File: config.mk
export PLATFORM = asap7
export DESIGN_NAME = spi_ram_loader
export DESIGN_NICKNAME = d
export VERILOG_FILES = /design/src/rtl/spi_ram_loader.sv
export SDC_FILE = /design/constraint.sdc
export NUM_CORES = 1
export LEC_CHECK = 0
export ABC_AREA = 1
export BUFFER_PORTS_ARGS = -buffer_cell BUFx2_ASAP7_75t_R
export CAP_MARGIN = 0
export CORE_MARGIN = 3
export CORE_UTILIZATION = 50
export CORNER = TC
export DETAILED_ROUTE_END_ITERATION = 6
export PLACE_DENSITY = 0.79
export SETUP_SLACK_MARGIN = 10.0
export SYNTH_ARGS = -nofsm -noshare
export SYNTH_HDL_FRONTEND = slang
export SYNTH_SLANG_ARGS = --single-unit
File: constraint.sdc
# times in ps, capacitances in fF
create_clock -name clk -period 403 [get_ports clk]
set_input_delay 80.6 -clock clk [delete_from_list [all_inputs] [get_ports clk]]
set_output_delay 80.6 -clock clk [all_outputs]
set_load 10 [all_outputs]
File: src/rtl/spi_ram_loader.sv
// -----------------------------------------------------------------------------
// spi_ram_loader
//
// Byte-stream program loader that sits in front of the SPI RAM controller.
// While load_en is high the loader owns the RAM request port. It takes a
// 16-bit start address (high byte first), packs the following bytes
// big-endian into 16-bit words, and writes each word to successive
// addresses (start, start+ADDR_STEP, ...). While the loader is idle and
// load_en is low, the cpu's RAM request port passes straight through.
//
// Optional feature:
//   SPI_RAM_LOADER_VERIFY_EN : when defined, every written word is read back
//   and compared. A mismatch sets the sticky load_error flag.
//
// Ports:
//   clk, rst_n          clock, synchronous active-low reset
//   load_en             high = loader owns the RAM port, cpu held
//   byte_in/byte_valid  host byte stream; transfer on byte_valid & byte_ready
//   byte_ready          loader accepts a byte this cycle
//   cpu_hold            stall request for the cpu
//   words_written       words committed since the last load_en rise
//   load_error          sticky: partial word abandoned (or verify mismatch)
//   cpu_*               cpu-side RAM request port (pass-through source)
//   ram_*               controller-side RAM request port
// -----------------------------------------------------------------------------
module spi_ram_loader #(
  parameter logic [15:0] ADDR_STEP = 16'd2
) (
  input  logic        clk,
  input  logic        rst_n,
  input  logic        load_en,
  input  logic [7:0]  byte_in,
  input  logic        byte_valid,
  output logic        byte_ready,
  output logic        cpu_hold,
  output logic [15:0] words_written,
  output logic        load_error,
  input  logic [15:0] cpu_addr,
  input  logic [15:0] cpu_wdata,
  input  logic        cpu_start_read,
  input  logic        cpu_start_write,
  output logic [15:0] cpu_rdata,
  output logic        cpu_busy,
  output logic [15:0] ram_addr,
  output logic [15:0] ram_wdata,
  output logic        ram_start_read,
  output logic        ram_start_write,
  input  logic [15:0] ram_rdata,
  input  logic        ram_busy
);

  typedef enum logic [3:0] {
    S_IDLE    = 4'd0,
    S_ADDR_HI = 4'd1,
    S_ADDR_LO = 4'd2,
    S_DATA_HI = 4'd3,
    S_DATA_LO = 4'd4,
    S_WRITE   = 4'd5,
    S_WAIT    = 4'd6,
    S_VRD     = 4'd7,
    S_VWAIT   = 4'd8
  } state_t;

  state_t      state_q, state_d;
  logic [15:0] addr_q, addr_d;
  logic [7:0]  hi_q, hi_d;
  logic [7:0]  lo_q, lo_d;
  logic [15:0] words_q, words_d;
  logic        err_q, err_d;
  // Marks the first cycle after a start pulse, during which ram_busy has
  // not yet risen and must not be taken as completion.
  logic        first_q, first_d;

  logic        byte_ready_s;
  logic        byte_take_s;
  logic        wr_start_s;
  logic        rd_start_s;
  logic        pass_s;

  // State and datapath registers with synchronous active-low reset.
  always_ff @(posedge clk) begin
    if (!rst_n) begin
      state_q <= S_IDLE;
      addr_q  <= 16'd0;
      hi_q    <= 8'd0;
      lo_q    <= 8'd0;
      words_q <= 16'd0;
      err_q   <= 1'b0;
      first_q <= 1'b0;
    end else begin
      state_q <= state_d;
      addr_q  <= addr_d;
      hi_q    <= hi_d;
      lo_q    <= lo_d;
      words_q <= words_d;
      err_q   <= err_d;
      first_q <= first_d;
    end
  end

  // Byte acceptance depends only on state and load_en, never on byte_valid.
  always_comb begin
    byte_ready_s = 1'b0;
    if (load_en) begin
      case (state_q)
        S_ADDR_HI, S_ADDR_LO, S_DATA_HI, S_DATA_LO: byte_ready_s = 1'b1;
        default:                                    byte_ready_s = 1'b0;
      endcase
    end else begin
      byte_ready_s = 1'b0;
    end
  end

  assign byte_take_s = byte_valid & byte_ready_s;

  // Next-state logic and RAM start pulses.
  always_comb begin
    state_d    = state_q;
    addr_d     = addr_q;
    hi_d       = hi_q;
    lo_d       = lo_q;
    words_d    = words_q;
    err_d      = err_q;
    first_d    = first_q;
    wr_start_s = 1'b0;
    rd_start_s = 1'b0;

    case (state_q)
      S_IDLE: begin
        if (load_en) begin
          state_d = S_ADDR_HI;
          words_d = 16'd0;
          err_d   = 1'b0;
        end else begin
          state_d = S_IDLE;
        end
      end

      S_ADDR_HI: begin
        if (!load_en) begin
          state_d = S_IDLE;
        end else if (byte_take_s) begin
          addr_d[15:8] = byte_in;
          state_d      = S_ADDR_LO;
        end else begin
          state_d = S_ADDR_HI;
        end
      end

      S_ADDR_LO: begin
        if (!load_en) begin
          state_d = S_IDLE;
        end else if (byte_take_s) begin
          addr_d[7:0] = byte_in;
          state_d     = S_DATA_HI;
        end else begin
          state_d = S_ADDR_LO;
        end
      end

      S_DATA_HI: begin
        if (!load_en) begin
          state_d = S_IDLE;
        end else if (byte_take_s) begin
          hi_d    = byte_in;
          state_d = S_DATA_LO;
        end else begin
          state_d = S_DATA_HI;
        end
      end

      S_DATA_LO: begin
        // Abandoning a half word is the one exit that flags an error.
        if (!load_en) begin
          state_d = S_IDLE;
          err_d   = 1'b1;
        end else if (byte_take_s) begin
          lo_d    = byte_in;
          state_d = S_WRITE;
        end else begin
          state_d = S_DATA_LO;
        end
      end

      S_WRITE: begin
        // The write is committed even if load_en drops while waiting here.
        if (!ram_busy) begin
          wr_start_s = 1'b1;
          first_d    = 1'b1;
          state_d    = S_WAIT;
        end else begin
          state_d = S_WRITE;
        end
      end

      S_WAIT: begin
        if (first_q) begin
          first_d = 1'b0;
        end else if (!ram_busy) begin
`ifdef SPI_RAM_LOADER_VERIFY_EN
          state_d = S_VRD;
`else
          addr_d  = addr_q + ADDR_STEP;
          words_d = words_q + 16'd1;
          state_d = load_en ? S_DATA_HI : S_IDLE;
`endif
        end else begin
          state_d = S_WAIT;
        end
      end

`ifdef SPI_RAM_LOADER_VERIFY_EN
      S_VRD: begin
        if (!ram_busy) begin
          rd_start_s = 1'b1;
          first_d    = 1'b1;
          state_d    = S_VWAIT;
        end else begin
          state_d = S_VRD;
        end
      end

      S_VWAIT: begin
        if (first_q) begin
          first_d = 1'b0;
        end else if (!ram_busy) begin
          if (ram_rdata != {hi_q, lo_q}) begin
            err_d = 1'b1;
          end else begin
            err_d = err_q;
          end
          addr_d  = addr_q + ADDR_STEP;
          words_d = words_q + 16'd1;
          state_d = load_en ? S_DATA_HI : S_IDLE;
        end else begin
          state_d = S_VWAIT;
        end
      end
`endif

      default: begin
        state_d = S_IDLE;
      end
    endcase
  end

  assign pass_s = (state_q == S_IDLE) && !load_en;

  // RAM port mux: cpu pass-through when idle, loader-driven otherwise.
  always_comb begin
    ram_addr        = addr_q;
    ram_wdata       = {hi_q, lo_q};
    ram_start_read  = 1'b0;
    ram_start_write = 1'b0;
    cpu_busy        = 1'b1;
    if (pass_s) begin
      ram_addr        = cpu_addr;
      ram_wdata       = cpu_wdata;
      ram_start_read  = cpu_start_read;
      ram_start_write = cpu_start_write;
      cpu_busy        = ram_busy;
    end else begin
      ram_addr        = addr_q;
      ram_wdata       = {hi_q, lo_q};
      ram_start_read  = rd_start_s;
      ram_start_write = wr_start_s;
      cpu_busy        = 1'b1;
    end
  end

  assign cpu_rdata     = ram_rdata;
  assign byte_ready    = byte_ready_s;
  assign cpu_hold      = (state_q != S_IDLE) || load_en;
  assign words_written = words_q;
  assign load_error    = err_q;

endmodule

======== After elaboration in Yosys (flattened, before gate mapping) ========
Cells that the tools add are included.
word-level totals
  flip-flop bits (word level) ............. 54
  bits of input ports ..................... 63
  output and inout port bits .............. 70
  word-level logic and storage cells ...... 82
operators by class
  add/sub/neg operators ................... 2
  equality and inequality tests ........... 15
  mux-type cells .......................... 38
  bitwise operators ....................... 1
  reductions and logical operators ........ 18
operators with widths
  kind                   number
  $mux 16                7
  $pmux 16 s2            1
  $pmux 8 s2             2
  $pmux 4 s7             1
  $ne 2x2->1 const B     9
  $add 16x1->16 const B  1
  $add 16x2->16 const B  1
  $mux 8                 2
  $mux 1                 13
  $eq 4x3->1 const B     3
  $mux 3                 4
  $reduce_and 5->1       2
  $reduce_bool 2->1      5
  $reduce_and 3->1       3
  $eq 4x2->1 const B     2
  $mux 2                 4
  $mux 4                 2
  $eq 4x1->1 const B     1
  $logic_not 4->1        1
  $pmux 1 s2             2
  $reduce_and 4->1       1
  $reduce_bool 4->1      1
  $reduce_or 4->1        1
  $reduce_and 2->1       1
  4 further kinds        4

======== Logic depth before layout (Yosys ltp) ========
Gate-level depths: netlist of run 1.
  word-level depth ........................ 8
  gate-level depth with buffers ........... 9
  depth with buffers taken out ............ 9

======== Least setup slack after synthesis of run 1 ========
No wires, ideal clock.
  path type ............................... register -> output
  start ................................... reg state_q[2]
  end ..................................... out ram_addr[10]
  data arrival time ....................... 278.7 ps
  required time ........................... 322.4 ps
  slack ................................... 43.7 ps
  cell stages (with the launch flop) ...... 7
  path buffers ............................ 1
  cell sequence ........................... DFFHQNx1 INVx3 NOR2x2 AND2x2 INVx1 BUFx3 AO21x1
between the ends
  longest elaborated chain between the ends .. 3
ends and longest elaborated chain
  what                    line  text
  from (decl)             64    state_t state_q, state_d;
  from (signal assigned)  91    state_q <= state_d;
  $logic_not 4->1         247   assign pass_s = (state_q == S_IDLE) && !load_en;
  $logic_and 1x1->1       247
  $mux 16                 256   if (pass_s) begin
  to (decl)               44    output logic [15:0] ram_addr,
Every way passes these cells.

======== Worst setup path in the final report of run 1 ========
  start ................................... reg state_q[1]
  end ..................................... out ram_start_write
between the ends
  longest elaborated chain between the ends .. 3
  elaborated cells between the ends (all ways) .. 5
  classes of those cells .................. 1 x eq/ne; 2 x mux; 2 x reduce/logical
ends and longest elaborated chain
  what                                                  line      text
  $eq 4x3->1 / $logic_not 4->1 (equally long branches)  128, 247
  $mux 1 / $logic_and 1x1->1 (equally long branches)    128, 247
  $mux 1 (*)                                            256
  to (decl)                                             47        output logic ram_start_write,
Every way passes the cells marked *; elsewhere a longest branch is shown, timed or not.

==> flow_metrics.py, run 1 <==
metrics = {
    "routing": {
        "drt_pass1_iterations": 4,
        "m2Wirelength_um": 482,
        "drt-wirelength-per-cell_um": 2.075,
        "via_per_inst": 6.681,
        "ant_nets": 0,
        "drc_errors": 0,
        "num_vias": 4122,
        "drt_wl_total_um": 1280,
        "drt_iter0_drc": 87,
        "wl_m3_um": 551,
        "wl_m4_um": 171,
    },
    "setup_path": {
        "worstSetupEndpointType": "primary output",
        "path_class": "reg2out",
        "cp_slowest_stage_delay_ps": 71,
        "cp_slowest_cell": "DFFHQNx1",
        "cp_data_required_time_ps": 322,
        "path_max_fanout": 4,
        "crit_chain": "BUFx3 > INVx1 > OR3x1 > NOR2x1 > AO21x1 > BUFx2",
        "r2r_setup_slack_ps": 95,
        "path_buf_inv": 3,
        "critPathLaunchType": "flip-flop",
        "crit_arrival_ps": 299,
        "crit_family": "buffers and inverters",
    },
    "logic_synthesis": {
        "ys_seq_area_share_pct": 29.20,
        "synthTopCellsByCount": "53 x DFFHQNx1, 51 x NOR2x1, 50 x INVx1",
        "syn_area_um2": 52.93,
        "yosys.area_share.adder_pct": 0,
        "yosysWarnings": 1,
        "synthXorXnorAreaFrac_pct": 2.424,
        "yosysTopAreaCell": "DFFHQNx1",
        "synth_compound_area_share_pct": 28.48,
        "yosys_most_used_dff": "DFFHQNx1",
        "synth-seq-cells": 53,
        "synth_comb_area_leader": "simple AND/OR/NAND/NOR gates",
        "synth_top_cell_area_share_pct": 29.20,
        "yosys.area_share.simple_pct": 29.64,
        "synth_cell_types": 32,
        "synthArstFlopShare_pct": 0,
        "postSynthCellCount": 457,
        "ys_top_cells_by_area": "DFFHQNx1 29%, AOI21x1 9.3%, NOR2x1 8.4%, AO21x1 7.8%, NAND2x1 6.9%",
        "syn_nets": 520,
        "yosysMostFrequentCell": "DFFHQNx1",
        "syn_avg_cell_area_um2": 0.1158,
    },
    "sta": {
        "rsz0062_at_grt": "false",
        "min_period_over_period_pct": 94.17,
        "hold_violations": 0,
        "period_minus_slack_ps": 379.5,
        "fin_ws_ps": 23.50,
        "relSlewSlack_pct": 41.96,
        "fmaxAchievable_ghz": 2.635,
        "tightest_slew_ps": 185.7,
        "hold_slack_ps": 38.30,
        "slew_violations": 0,
        "finClkSkew_ps": 7.041,
        "setup_violations": 0,
        "setup_tns_ps": 0,
    },
    "finish": {
        "area_growth_pct": 17.85,
        "final_nets": 605,
        "final_area_um2": 62.37,
        "antenna_cells": 0,
        "layout-drive-gt1-share_pct": 34.81,
    },
    "floorplanning": {
        "initial_utilization_pct": 51.64,
        "die_area_um2": 265.3,
        "die_y_um": 16.29,
        "num_io_pins": 133,
        "die_w_um": 16.29,
        "rows": 37,
        "coreArea_um2": 102.5,
    },
    "clock_tree": {
        "clock-sinks": 53,
        "cts_root_buffer": "BUFx2",
        "tritoncts": "done",
        "cts.path.max_buffers": 2,
        "clk_pin_slew_ps": 52,
        "clk_latency_ps": 60,
        "numCtsBuffers": 5,
        "htreeDepth": 2,
    },
    "global_routing": {
        "grtUsageTotal_pct": 5.616,
        "grt_pass1_vias": 3697,
        "grt_max_degree": 39,
        "grt.overflow.total": 0,
        "grt_first_pass_wirelength_um": 1937,
    },
    "run": {
        "drv_cap": 0,
    },
    "outcome": {
        "outcome": "complete, no violations",
    },
    "power": {
        "ir_drop_mv": 2.324,
        "leakage_nw": 58.24,
        "power_uw": 354.8,
        "power_per_cell_area_mw_per_mm2": 5689,
    },
    "placement": {
        "hpwl_um": 1062,
        "post-place-ws_ps": 43.51,
        "io_buffers": 100,
        "placed_cell_area_um2": 60.16,
        "place_congestion": 0.5660,
    },
    "worst_hold_path": {
        "hp-class": "in2reg",
    },
}
[state kept, by name, indices dropped and copies added (netlist names)]
name	count
addr_q	16
hi_q	8
words_written	16
lo_q	8
first_q	1
load_error	1
state_q	3
[per-stage QoR]
stage / util [%] / cells
after floorplan: - / 457
after global placement: 58.69 / 603
after detailed placement: 58.69 / 603
after CTS: 60.43 / 614
after global routing: 60.85 / 617
final: 60.85 / 617
[logic make-up after synthesis]
logic type	Yosys count
simple gates	164
compound gates	142
buf+inv	90
flops	53
xor+xnor	8
[placed cells by master (no fill, tap or decap)]
cell type,instances
BUFx24,2
INVx2,4
DFFHQNx1,51
AOI211x1,1
AO21x1,47
OR3x1,5
INVx4,1
BUFx3,30
NOR2x2,2
AND4x1,2
BUFx10,1
AOI21x1,42
AND3x1,26
OA22x2,1
NAND3x1,6
NOR2x1,51
NAND2x1,42
AND2x2,14
AND5x1,1
OA21x2,16
OAI21x1,24
OR2x2,2
BUFx2,88
NAND2x2,6
NOR3x1,4
OA211x2,10
DFFHQNx2,2
OR5x1,2
XOR2x2,8
INVx5,1
INVx1,49
OAI22x1,1
OR2x4,1
[routing by layer]
layer	track usage, %	part of all wire, %
M2	12.25	38
M6	0.1134	0.078
M4	2.968	13
M5	1.725	5.7
M3	10.40	43
M7	0	0
[cell type report]
class                      instances  area, µm²
clock buffer                       8      1.312
multi-input combinational        314      32.05
sequential                        53      15.48
timing repair buffer             113      8.806
fill                             555      40.12
tap                               74      2.158
inverter                          55      2.566
[final timing paths]
| kind | start | to | depth (start not counted) |
|---|---|---|---|
| worst min-delay path | byte_in[5] | hi_q[5]$_SDFFE_PN0P_ | 2 |
| worst min register to register | words_written[13]$_SDFFE_PN0P_ | words_written[13]$_SDFFE_PN0P_ | 1 |
| worst max register to register | state_q[0]$_SDFFE_PN0P_ | addr_q[14]$_SDFFE_PN0P_ | 9 |
| worst max-delay path | state_q[1]$_SDFFE_PN0P_ | ram_start_write | 6 |
[power breakdown]
part	switching, mW	internal (mW)
clock	0.0517	0.0642
sequential	0.000594	0.155
combinational	0.0557	0.0275
[timing repair]
item,CTS,global route
resized for setup,11,12
setup buffers,3,3
gates cloned,0,0
setup endpoints to repair,35,19
pin swaps,0,1
endpoints found under the hold margin,0,0
hold buffers,0,0
Note: power is estimated with default switching activity, not from simulation.
==> run 2, diff against run 1 <==
--- a/config.mk
+++ b/config.mk
@@ -8,12 +8,11 @@
 export ABC_AREA = 1
 export BUFFER_PORTS_ARGS = -buffer_cell BUFx2_ASAP7_75t_R
 export CAP_MARGIN = 0
-export CORE_MARGIN = 3
 export CORE_UTILIZATION = 50
 export CORNER = TC
 export DETAILED_ROUTE_END_ITERATION = 6
 export PLACE_DENSITY = 0.79
-export SETUP_SLACK_MARGIN = 10.0
+export SETUP_SLACK_MARGIN = 50.0
 export SYNTH_ARGS = -nofsm -noshare
 export SYNTH_HDL_FRONTEND = slang
 export SYNTH_SLANG_ARGS = --single-unit
==> run 2 against run 1 <==
Effect of this change:
- routed wire length decreased by 11%
- register-to-register slack got worse by 9 ps
- utilization is 1.2 points higher
- first-iteration DRC count down 20%
- via count is 2.6% higher
- clock power down 36%
- sequential share of layout area decreased by 0.46 points
- setup slack gained 18 ps
- flip-flop and latch count unchanged
- combinational power is 8.9% higher
- largest cell class unchanged
- largest power group unchanged
==> flow_metrics.py, run 2 (same netlist as run 1, synthesis figures left out) <==
metrics = {
    "routing": {
        "drt-wirelength-per-cell_um": 1.845,
        "wl_m3_um": 540,
        "ant_nets": 0,
        "m2Wirelength_um": 422,
        "num_vias": 4230,
        "drc_errors": 0,
        "drt_pass1_iterations": 4,
        "wl_m4_um": 132,
        "drt_iter0_drc": 70,
        "via_per_inst": 6.834,
        "drt_wl_total_um": 1142,
        "dr.max_layer_used": "M5",
    },
    "finish": {
        "final_area_um2": 63.55,
        "antenna_cells": 0,
        "seq_area_um2": 15.48,
        "final_common_cell": "BUFx2",
        "fillers": 556,
        "final_nets": 608,
        "multiInputGateArea_um2": 32.38,
        "fin_util_pct": 62.01,
        "final_cell_mix": "68 x BUFx2, 51 x NOR2x1, 51 x DFFHQNx1, 49 x INVx1",
        "area_growth_pct": 20.08,
        "layout-drive-gt1-share_pct": 38.53,
    },
    "floorplanning": {
        "die_area_um2": 151.0,
        "coreArea_um2": 102.5,
        "die_w_um": 12.29,
        "num_io_pins": 133,
        "initial_utilization_pct": 51.64,
        "rows": 37,
        "die_y_um": 12.29,
    },
    "power": {
        "ir_drop_mv": 2.205,
        "p_switching_uw": 107.5,
        "internal-power_uw": 212.7,
        "pwr-share-comb_pct": 28.3,
        "power_frac_seq_pct": 48.6,
        "leakage_nw": 60.86,
        "switching_share_pct": 33.57,
        "power_uw": 320.3,
        "power_per_cell_area_mw_per_mm2": 5040,
        "power_frac_clock_pct": 23.1,
    },
    "clock_tree": {
        "htreeDepth": 2,
        "clk_latency_ps": 59,
        "cts.path.max_buffers": 2,
        "clock-sinks": 53,
        "numCtsBuffers": 5,
        "tritoncts": "done",
        "cts_root_buffer": "BUFx2",
        "clk_pin_slew_ps": 49,
    },
    "global_routing": {
        "grtUsageTotal_pct": 8.990,
        "grt.overflow.total": 0,
        "grt_first_pass_wirelength_um": 1798,
        "grt_max_degree": 22,
        "grt_pass1_vias": 3981,
    },
    "sta": {
        "hold_violations": 0,
        "relSlewSlack_pct": 42.48,
        "setup_tns_ps": 0,
        "tightest_slew_ps": 184.1,
        "min_period_over_period_pct": 89.68,
        "setup_violations": 0,
        "slew_violations": 0,
        "period_minus_slack_ps": 361.4,
        "finClkSkew_ps": 6.475,
        "fmaxAchievable_ghz": 2.767,
        "rsz0062_at_grt": "true",
        "hold_slack_ps": 38.44,
    },
    "run": {
        "drv_cap": 0,
    },
    "placement": {
        "placed_cell_area_um2": 60.43,
        "io_buffers": 100,
        "place_congestion": 0.5696,
        "hpwl_um": 869.2,
    },
    "setup_path": {
        "path_max_fanout": 10,
        "worstSetupEndpointType": "primary output",
        "path_class": "reg2out",
        "crit_arrival_ps": 281,
        "cp_data_required_time_ps": 322,
        "critPathLaunchType": "flip-flop",
    },
    "outcome": {
        "outcome": "complete, no violations",
    },
    "worst_hold_path": {
        "hp-class": "in2reg",
    },
}
## run 2: cell count changes in the layout (fill, tap and decap cells not counted), moves of 2 or more
| cell | previous run | this run |
|---|---|---|
| AO21x1 | 47 | 28 |
| AO21x2 | 0 | 19 |
| BUFx12f | 0 | 2 |
| BUFx2 | 88 | 68 |
| BUFx24 | 2 | 0 |
| BUFx4f | 0 | 19 |
| BUFx6f | 0 | 3 |
| INVx3 | 0 | 2 |
## run 2: worst paths after layout
path	depth (start not counted)	endpoint	startpoint	slack, ps
hold / removal	2	hi_q[5]$_SDFFE_PN0P_	byte_in[5]	38
setup reg to reg	9	addr_q[12]$_SDFFE_PN0P_	state_q[2]$_SDFFE_PN0P_	86
setup / recovery	7	ram_wdata[2]	state_q[1]$_SDFFE_PN0P_	42
hold reg to reg	1	words_written[13]$_SDFFE_PN0P_	words_written[13]$_SDFFE_PN0P_	52
## run 2: per-layer routing
layer  track usage (%)  vias to the layer above
M7                   0                        -
M6                   0                        0
M5               2.556                        0
M4               3.111                       74
M3               18.52                      267
M2               19.52                     2225
M1                   -                     1664
## run 2: worst max-delay path, cell delays in order (launching register included)
cell and delay (ps):
DFFHQNx1 71, NAND2x2 16, NOR2x2 14, AND2x4 29
BUFx12f 23, NOR2x1 11, AO21x2 27, BUFx4f 26
## run 2: power by group through the flow
stage / Clock (mW) / Combinational, mW / Sequential, mW
global route: 0.0788 / 0.0934 / 0.156
global placement: 0 / 0.0803 / 0.163
CTS: 0.0745 / 0.0895 / 0.156
finish: 0.0740 / 0.0907 / 0.156
detailed placement: 0 / 0.0810 / 0.163
floorplan: 0 / 0.0747 / 0.163
## run 2: layout make-up
type                            instances  share of cell area (%)
Clock buffer                            6                  0.8947
Sequential cell                        53                   24.36
Clock inverter                          1                  0.1147
Tap cell                               74                   3.395
Multi-Input combinational cell        314                   50.95
Inverter                               55                   4.061
Timing Repair Buffer                  116                   16.22
## run 2: stage by stage
stage                     setup WS (ps)  cells
final                             41.59    619
after global routing              32.38    619
after CTS                         44.25    619
after detailed placement          44.93    603
after global placement            51.20    603
after floorplan                   43.66    457
## run 2: repair_timing
| action | CTS | global route |
|---|---|---|
| gates resized for setup | 66 | 7 |
| endpoints found under the setup margin | 37 | 37 |
| pin swaps | 3 | 0 |
| setup buffers | 7 | 0 |
| cloned | 2 | 0 |
| hold endpoints to repair | 0 | 0 |
| hold buffers | 0 | 0 |
==> run 3, diff against run 2 <==
--- a/config.mk
+++ b/config.mk
@@ -12,6 +12,7 @@
 export CORNER = TC
 export DETAILED_ROUTE_END_ITERATION = 6
 export PLACE_DENSITY = 0.79
+export REMOVE_ABC_BUFFERS = 1
 export SETUP_SLACK_MARGIN = 50.0
 export SYNTH_ARGS = -nofsm -noshare
 export SYNTH_HDL_FRONTEND = slang
==> run 3 against run 2 <==
Effect of this change:
- combinational power rose by 2%
- sequential power barely moved
- routed wire length rose by 2.8%
- critical path depth fell by 1
- die area did not move
- sequential share of layout area fell by 0.11 points
- critical endpoint is now ram_addr[3]
- largest power group unchanged
==> flow_metrics.py, run 3 (same netlist as run 1, synthesis figures left out) <==
metrics = {
    "power": {
        "pwr-share-comb_pct": 28.4,
        "power_frac_clock_pct": 23.5,
        "internal-power_uw": 214.9,
        "p_switching_uw": 109.1,
        "power_per_cell_area_mw_per_mm2": 5076,
        "ir_drop_mv": 2.446,
        "power_frac_seq_pct": 48.0,
        "switching_share_pct": 33.67,
        "leakage_nw": 61.79,
    },
    "routing": {
        "drt-wirelength-per-cell_um": 1.894,
        "via_per_inst": 6.744,
        "drc_errors": 0,
        "m2Wirelength_um": 421,
        "ant_nets": 0,
        "wl_m3_um": 563,
        "drt_iter0_drc": 65,
        "drt_pass1_iterations": 4,
        "wl_m4_um": 132,
        "num_vias": 4181,
        "dr.max_layer_used": "M6",
        "drt_wl_total_um": 1174,
    },
    "sta": {
        "setup_violations": 0,
        "tightest_slew_ps": 191.1,
        "hold_violations": 0,
        "period_minus_slack_ps": 360.3,
        "hold_slack_ps": 36.91,
        "fmaxAchievable_ghz": 2.776,
        "min_period_over_period_pct": 89.40,
        "fin_ws_ps": 42.72,
        "finClkSkew_ps": 6.436,
        "slew_violations": 0,
        "relSlewSlack_pct": 40.28,
        "rsz0062_at_grt": "true",
    },
    "setup_path": {
        "cp_data_required_time_ps": 322,
        "crit_arrival_ps": 280,
        "cp_slowest_cell": "DFFHQNx2",
        "r2r_setup_slack_ps": 83,
        "worstSetupEndpointType": "primary output",
        "crit_chain": "NAND2x2 > NOR2x2 > BUFx4f > AND3x1 > AO21x1 > BUFx3",
        "critPathLaunchType": "flip-flop",
        "reg2regPathDepth": 8,
        "path_class": "reg2out",
        "path_max_fanout": 16,
        "r2r-end": "addr_q[15]$_SDFFE_PN0P_",
        "r2r-start": "state_q[2]$_SDFFE_PN0P_",
        "cp_slowest_stage_delay_ps": 74,
    },
    "clock_tree": {
        "numCtsBuffers": 5,
        "cts_hold_buf": 0,
        "cts_root_buffer": "BUFx2",
        "tritoncts": "done",
        "clock-sinks": 53,
        "cts.path.max_buffers": 2,
        "clk_latency_ps": 60,
        "htreeDepth": 2,
        "clk_pin_slew_ps": 50,
    },
    "floorplanning": {
        "die_w_um": 12.29,
        "rows": 37,
        "die_y_um": 12.29,
        "die_area_um2": 151.0,
        "num_io_pins": 133,
        "coreArea_um2": 102.5,
        "initial_utilization_pct": 51.64,
    },
    "worst_hold_path": {
        "hp-class": "in2reg",
        "hp-start": "byte_in[6]",
        "holdPathEnd": "hi_q[6]$_SDFFE_PN0P_",
        "hold-path-cell-count": 2,
    },
    "placement": {
        "placed_cell_area_um2": 60.16,
        "post-place-ws_ps": 42.25,
        "io_buffers": 100,
        "dpl.cell_count": 603,
        "place_congestion": 0.5700,
        "hpwl_um": 890,
    },
    "finish": {
        "final_cell_mix": "68 x BUFx2, 51 x NOR2x1, 51 x DFFHQNx1, 49 x INVx1, 47 x AO21x1",
        "antenna_cells": 0,
        "area_growth_pct": 20.61,
        "fin_util_pct": 62.28,
        "final_nets": 608,
        "fin_cells": 620,
        "layout-drive-gt1-share_pct": 35.16,
        "final_common_cell": "BUFx2",
        "final_area_um2": 63.83,
    },
    "global_routing": {
        "grt_first_pass_wirelength_um": 1867,
        "grt_max_degree": 20,
        "grt_pass1_vias": 4113,
        "grtUsageTotal_pct": 9.378,
        "grt.overflow.total": 0,
    },
    "run": {
        "drv_cap": 0,
    },
    "outcome": {
        "outcome": "complete, no violations",
    },
}
==> run 3: cell types whose count changed in the layout (fill, tap and decap cells not counted) <==
cell	before	now
AO21x1	28	47
BUFx6f	3	19
AO21x2	19	0
BUFx4f	19	3
INVx4	1	2
==> run 3: per-layer routing <==
| metal | GRT usage, % | vias up |
|---|---|---|
| M1 | - | 1665 |
| M2 | 20.41 | 2160 |
| M3 | 19.46 | 273 |
| M4 | 3.137 | 69 |
| M5 | 2.117 | 14 |
| M6 | 0.7131 | 0 |
| M7 | 0 | - |
==> run 3: area by class of cell <==
type | count | area [µm²]
Clock buffer | 6 | 0.5686
Clock inverter | 2 | 0.1458
Tap cell | 74 | 2.158
Fill cell | 542 | 38.67
Sequential cell | 53 | 15.48
Multi-Input combinational cell | 314 | 32.11
Timing Repair Buffer | 116 | 10.77
Inverter | 55 | 2.595
==> run 3: metrics by stage <==
| stage | TNS, ps | power [mW] |
|---|---|---|
| floorplan | -1317 | 0.2189 |
| detailed placement | 0 | 0.2434 |
| CTS | 0 | 0.3233 |
| finish | 0 | 0.3240 |
| global placement | 0 | 0.2428 |
| global route | 0 | 0.3321 |
==> run 3: worst max-delay path by stage <==
stage / startpoint / endpoint / slack (ps) / cells after the start
6_report: state_q[0]$_SDFFE_PN0P_ / ram_addr[3] / 43 / 6
5_1_grt: state_q[0]$_SDFFE_PN0P_ / ram_wdata[8] / 33 / 6
4_1_cts: state_q[0]$_SDFFE_PN0P_ / ram_addr[3] / 45 / 6
3_3_place_gp: state_q[0]$_SDFFE_PN0P_ / ram_addr[3] / 48 / 6
2_1_floorplan: state_q[0]$_SDFFE_PN0P_ / ram_addr[10] / -93 / 5
3_5_place_dp: state_q[0]$_SDFFE_PN0P_ / ram_addr[3] / 42 / 6
==> run 3: timing repair <==
action,in CTS,in global routing
endpoints found under the setup margin,36,37
pin swaps,3,1
cloned,2,0
gates resized for setup,81,9
setup buffers,7,0
==> run 3: power by group through the flow <==
stage               logic (mW)  registers [mW]  clock network, mW
global route            0.0947           0.156             0.0817
floorplan               0.0558           0.163                  0
global placement        0.0796           0.163                  0
CTS                     0.0907           0.156             0.0770
finish                  0.0921           0.156             0.0763
detailed placement      0.0802           0.163                  0
==> run 3: worst max-delay path: cells and delay by family, from the launching register on <==
kind	cells	cell delay, ps
flip-flops	1	74
buffers and inverters	2	60
AND/OR/NAND/NOR	3	59
AO/OA/AOI/OAI	1	24
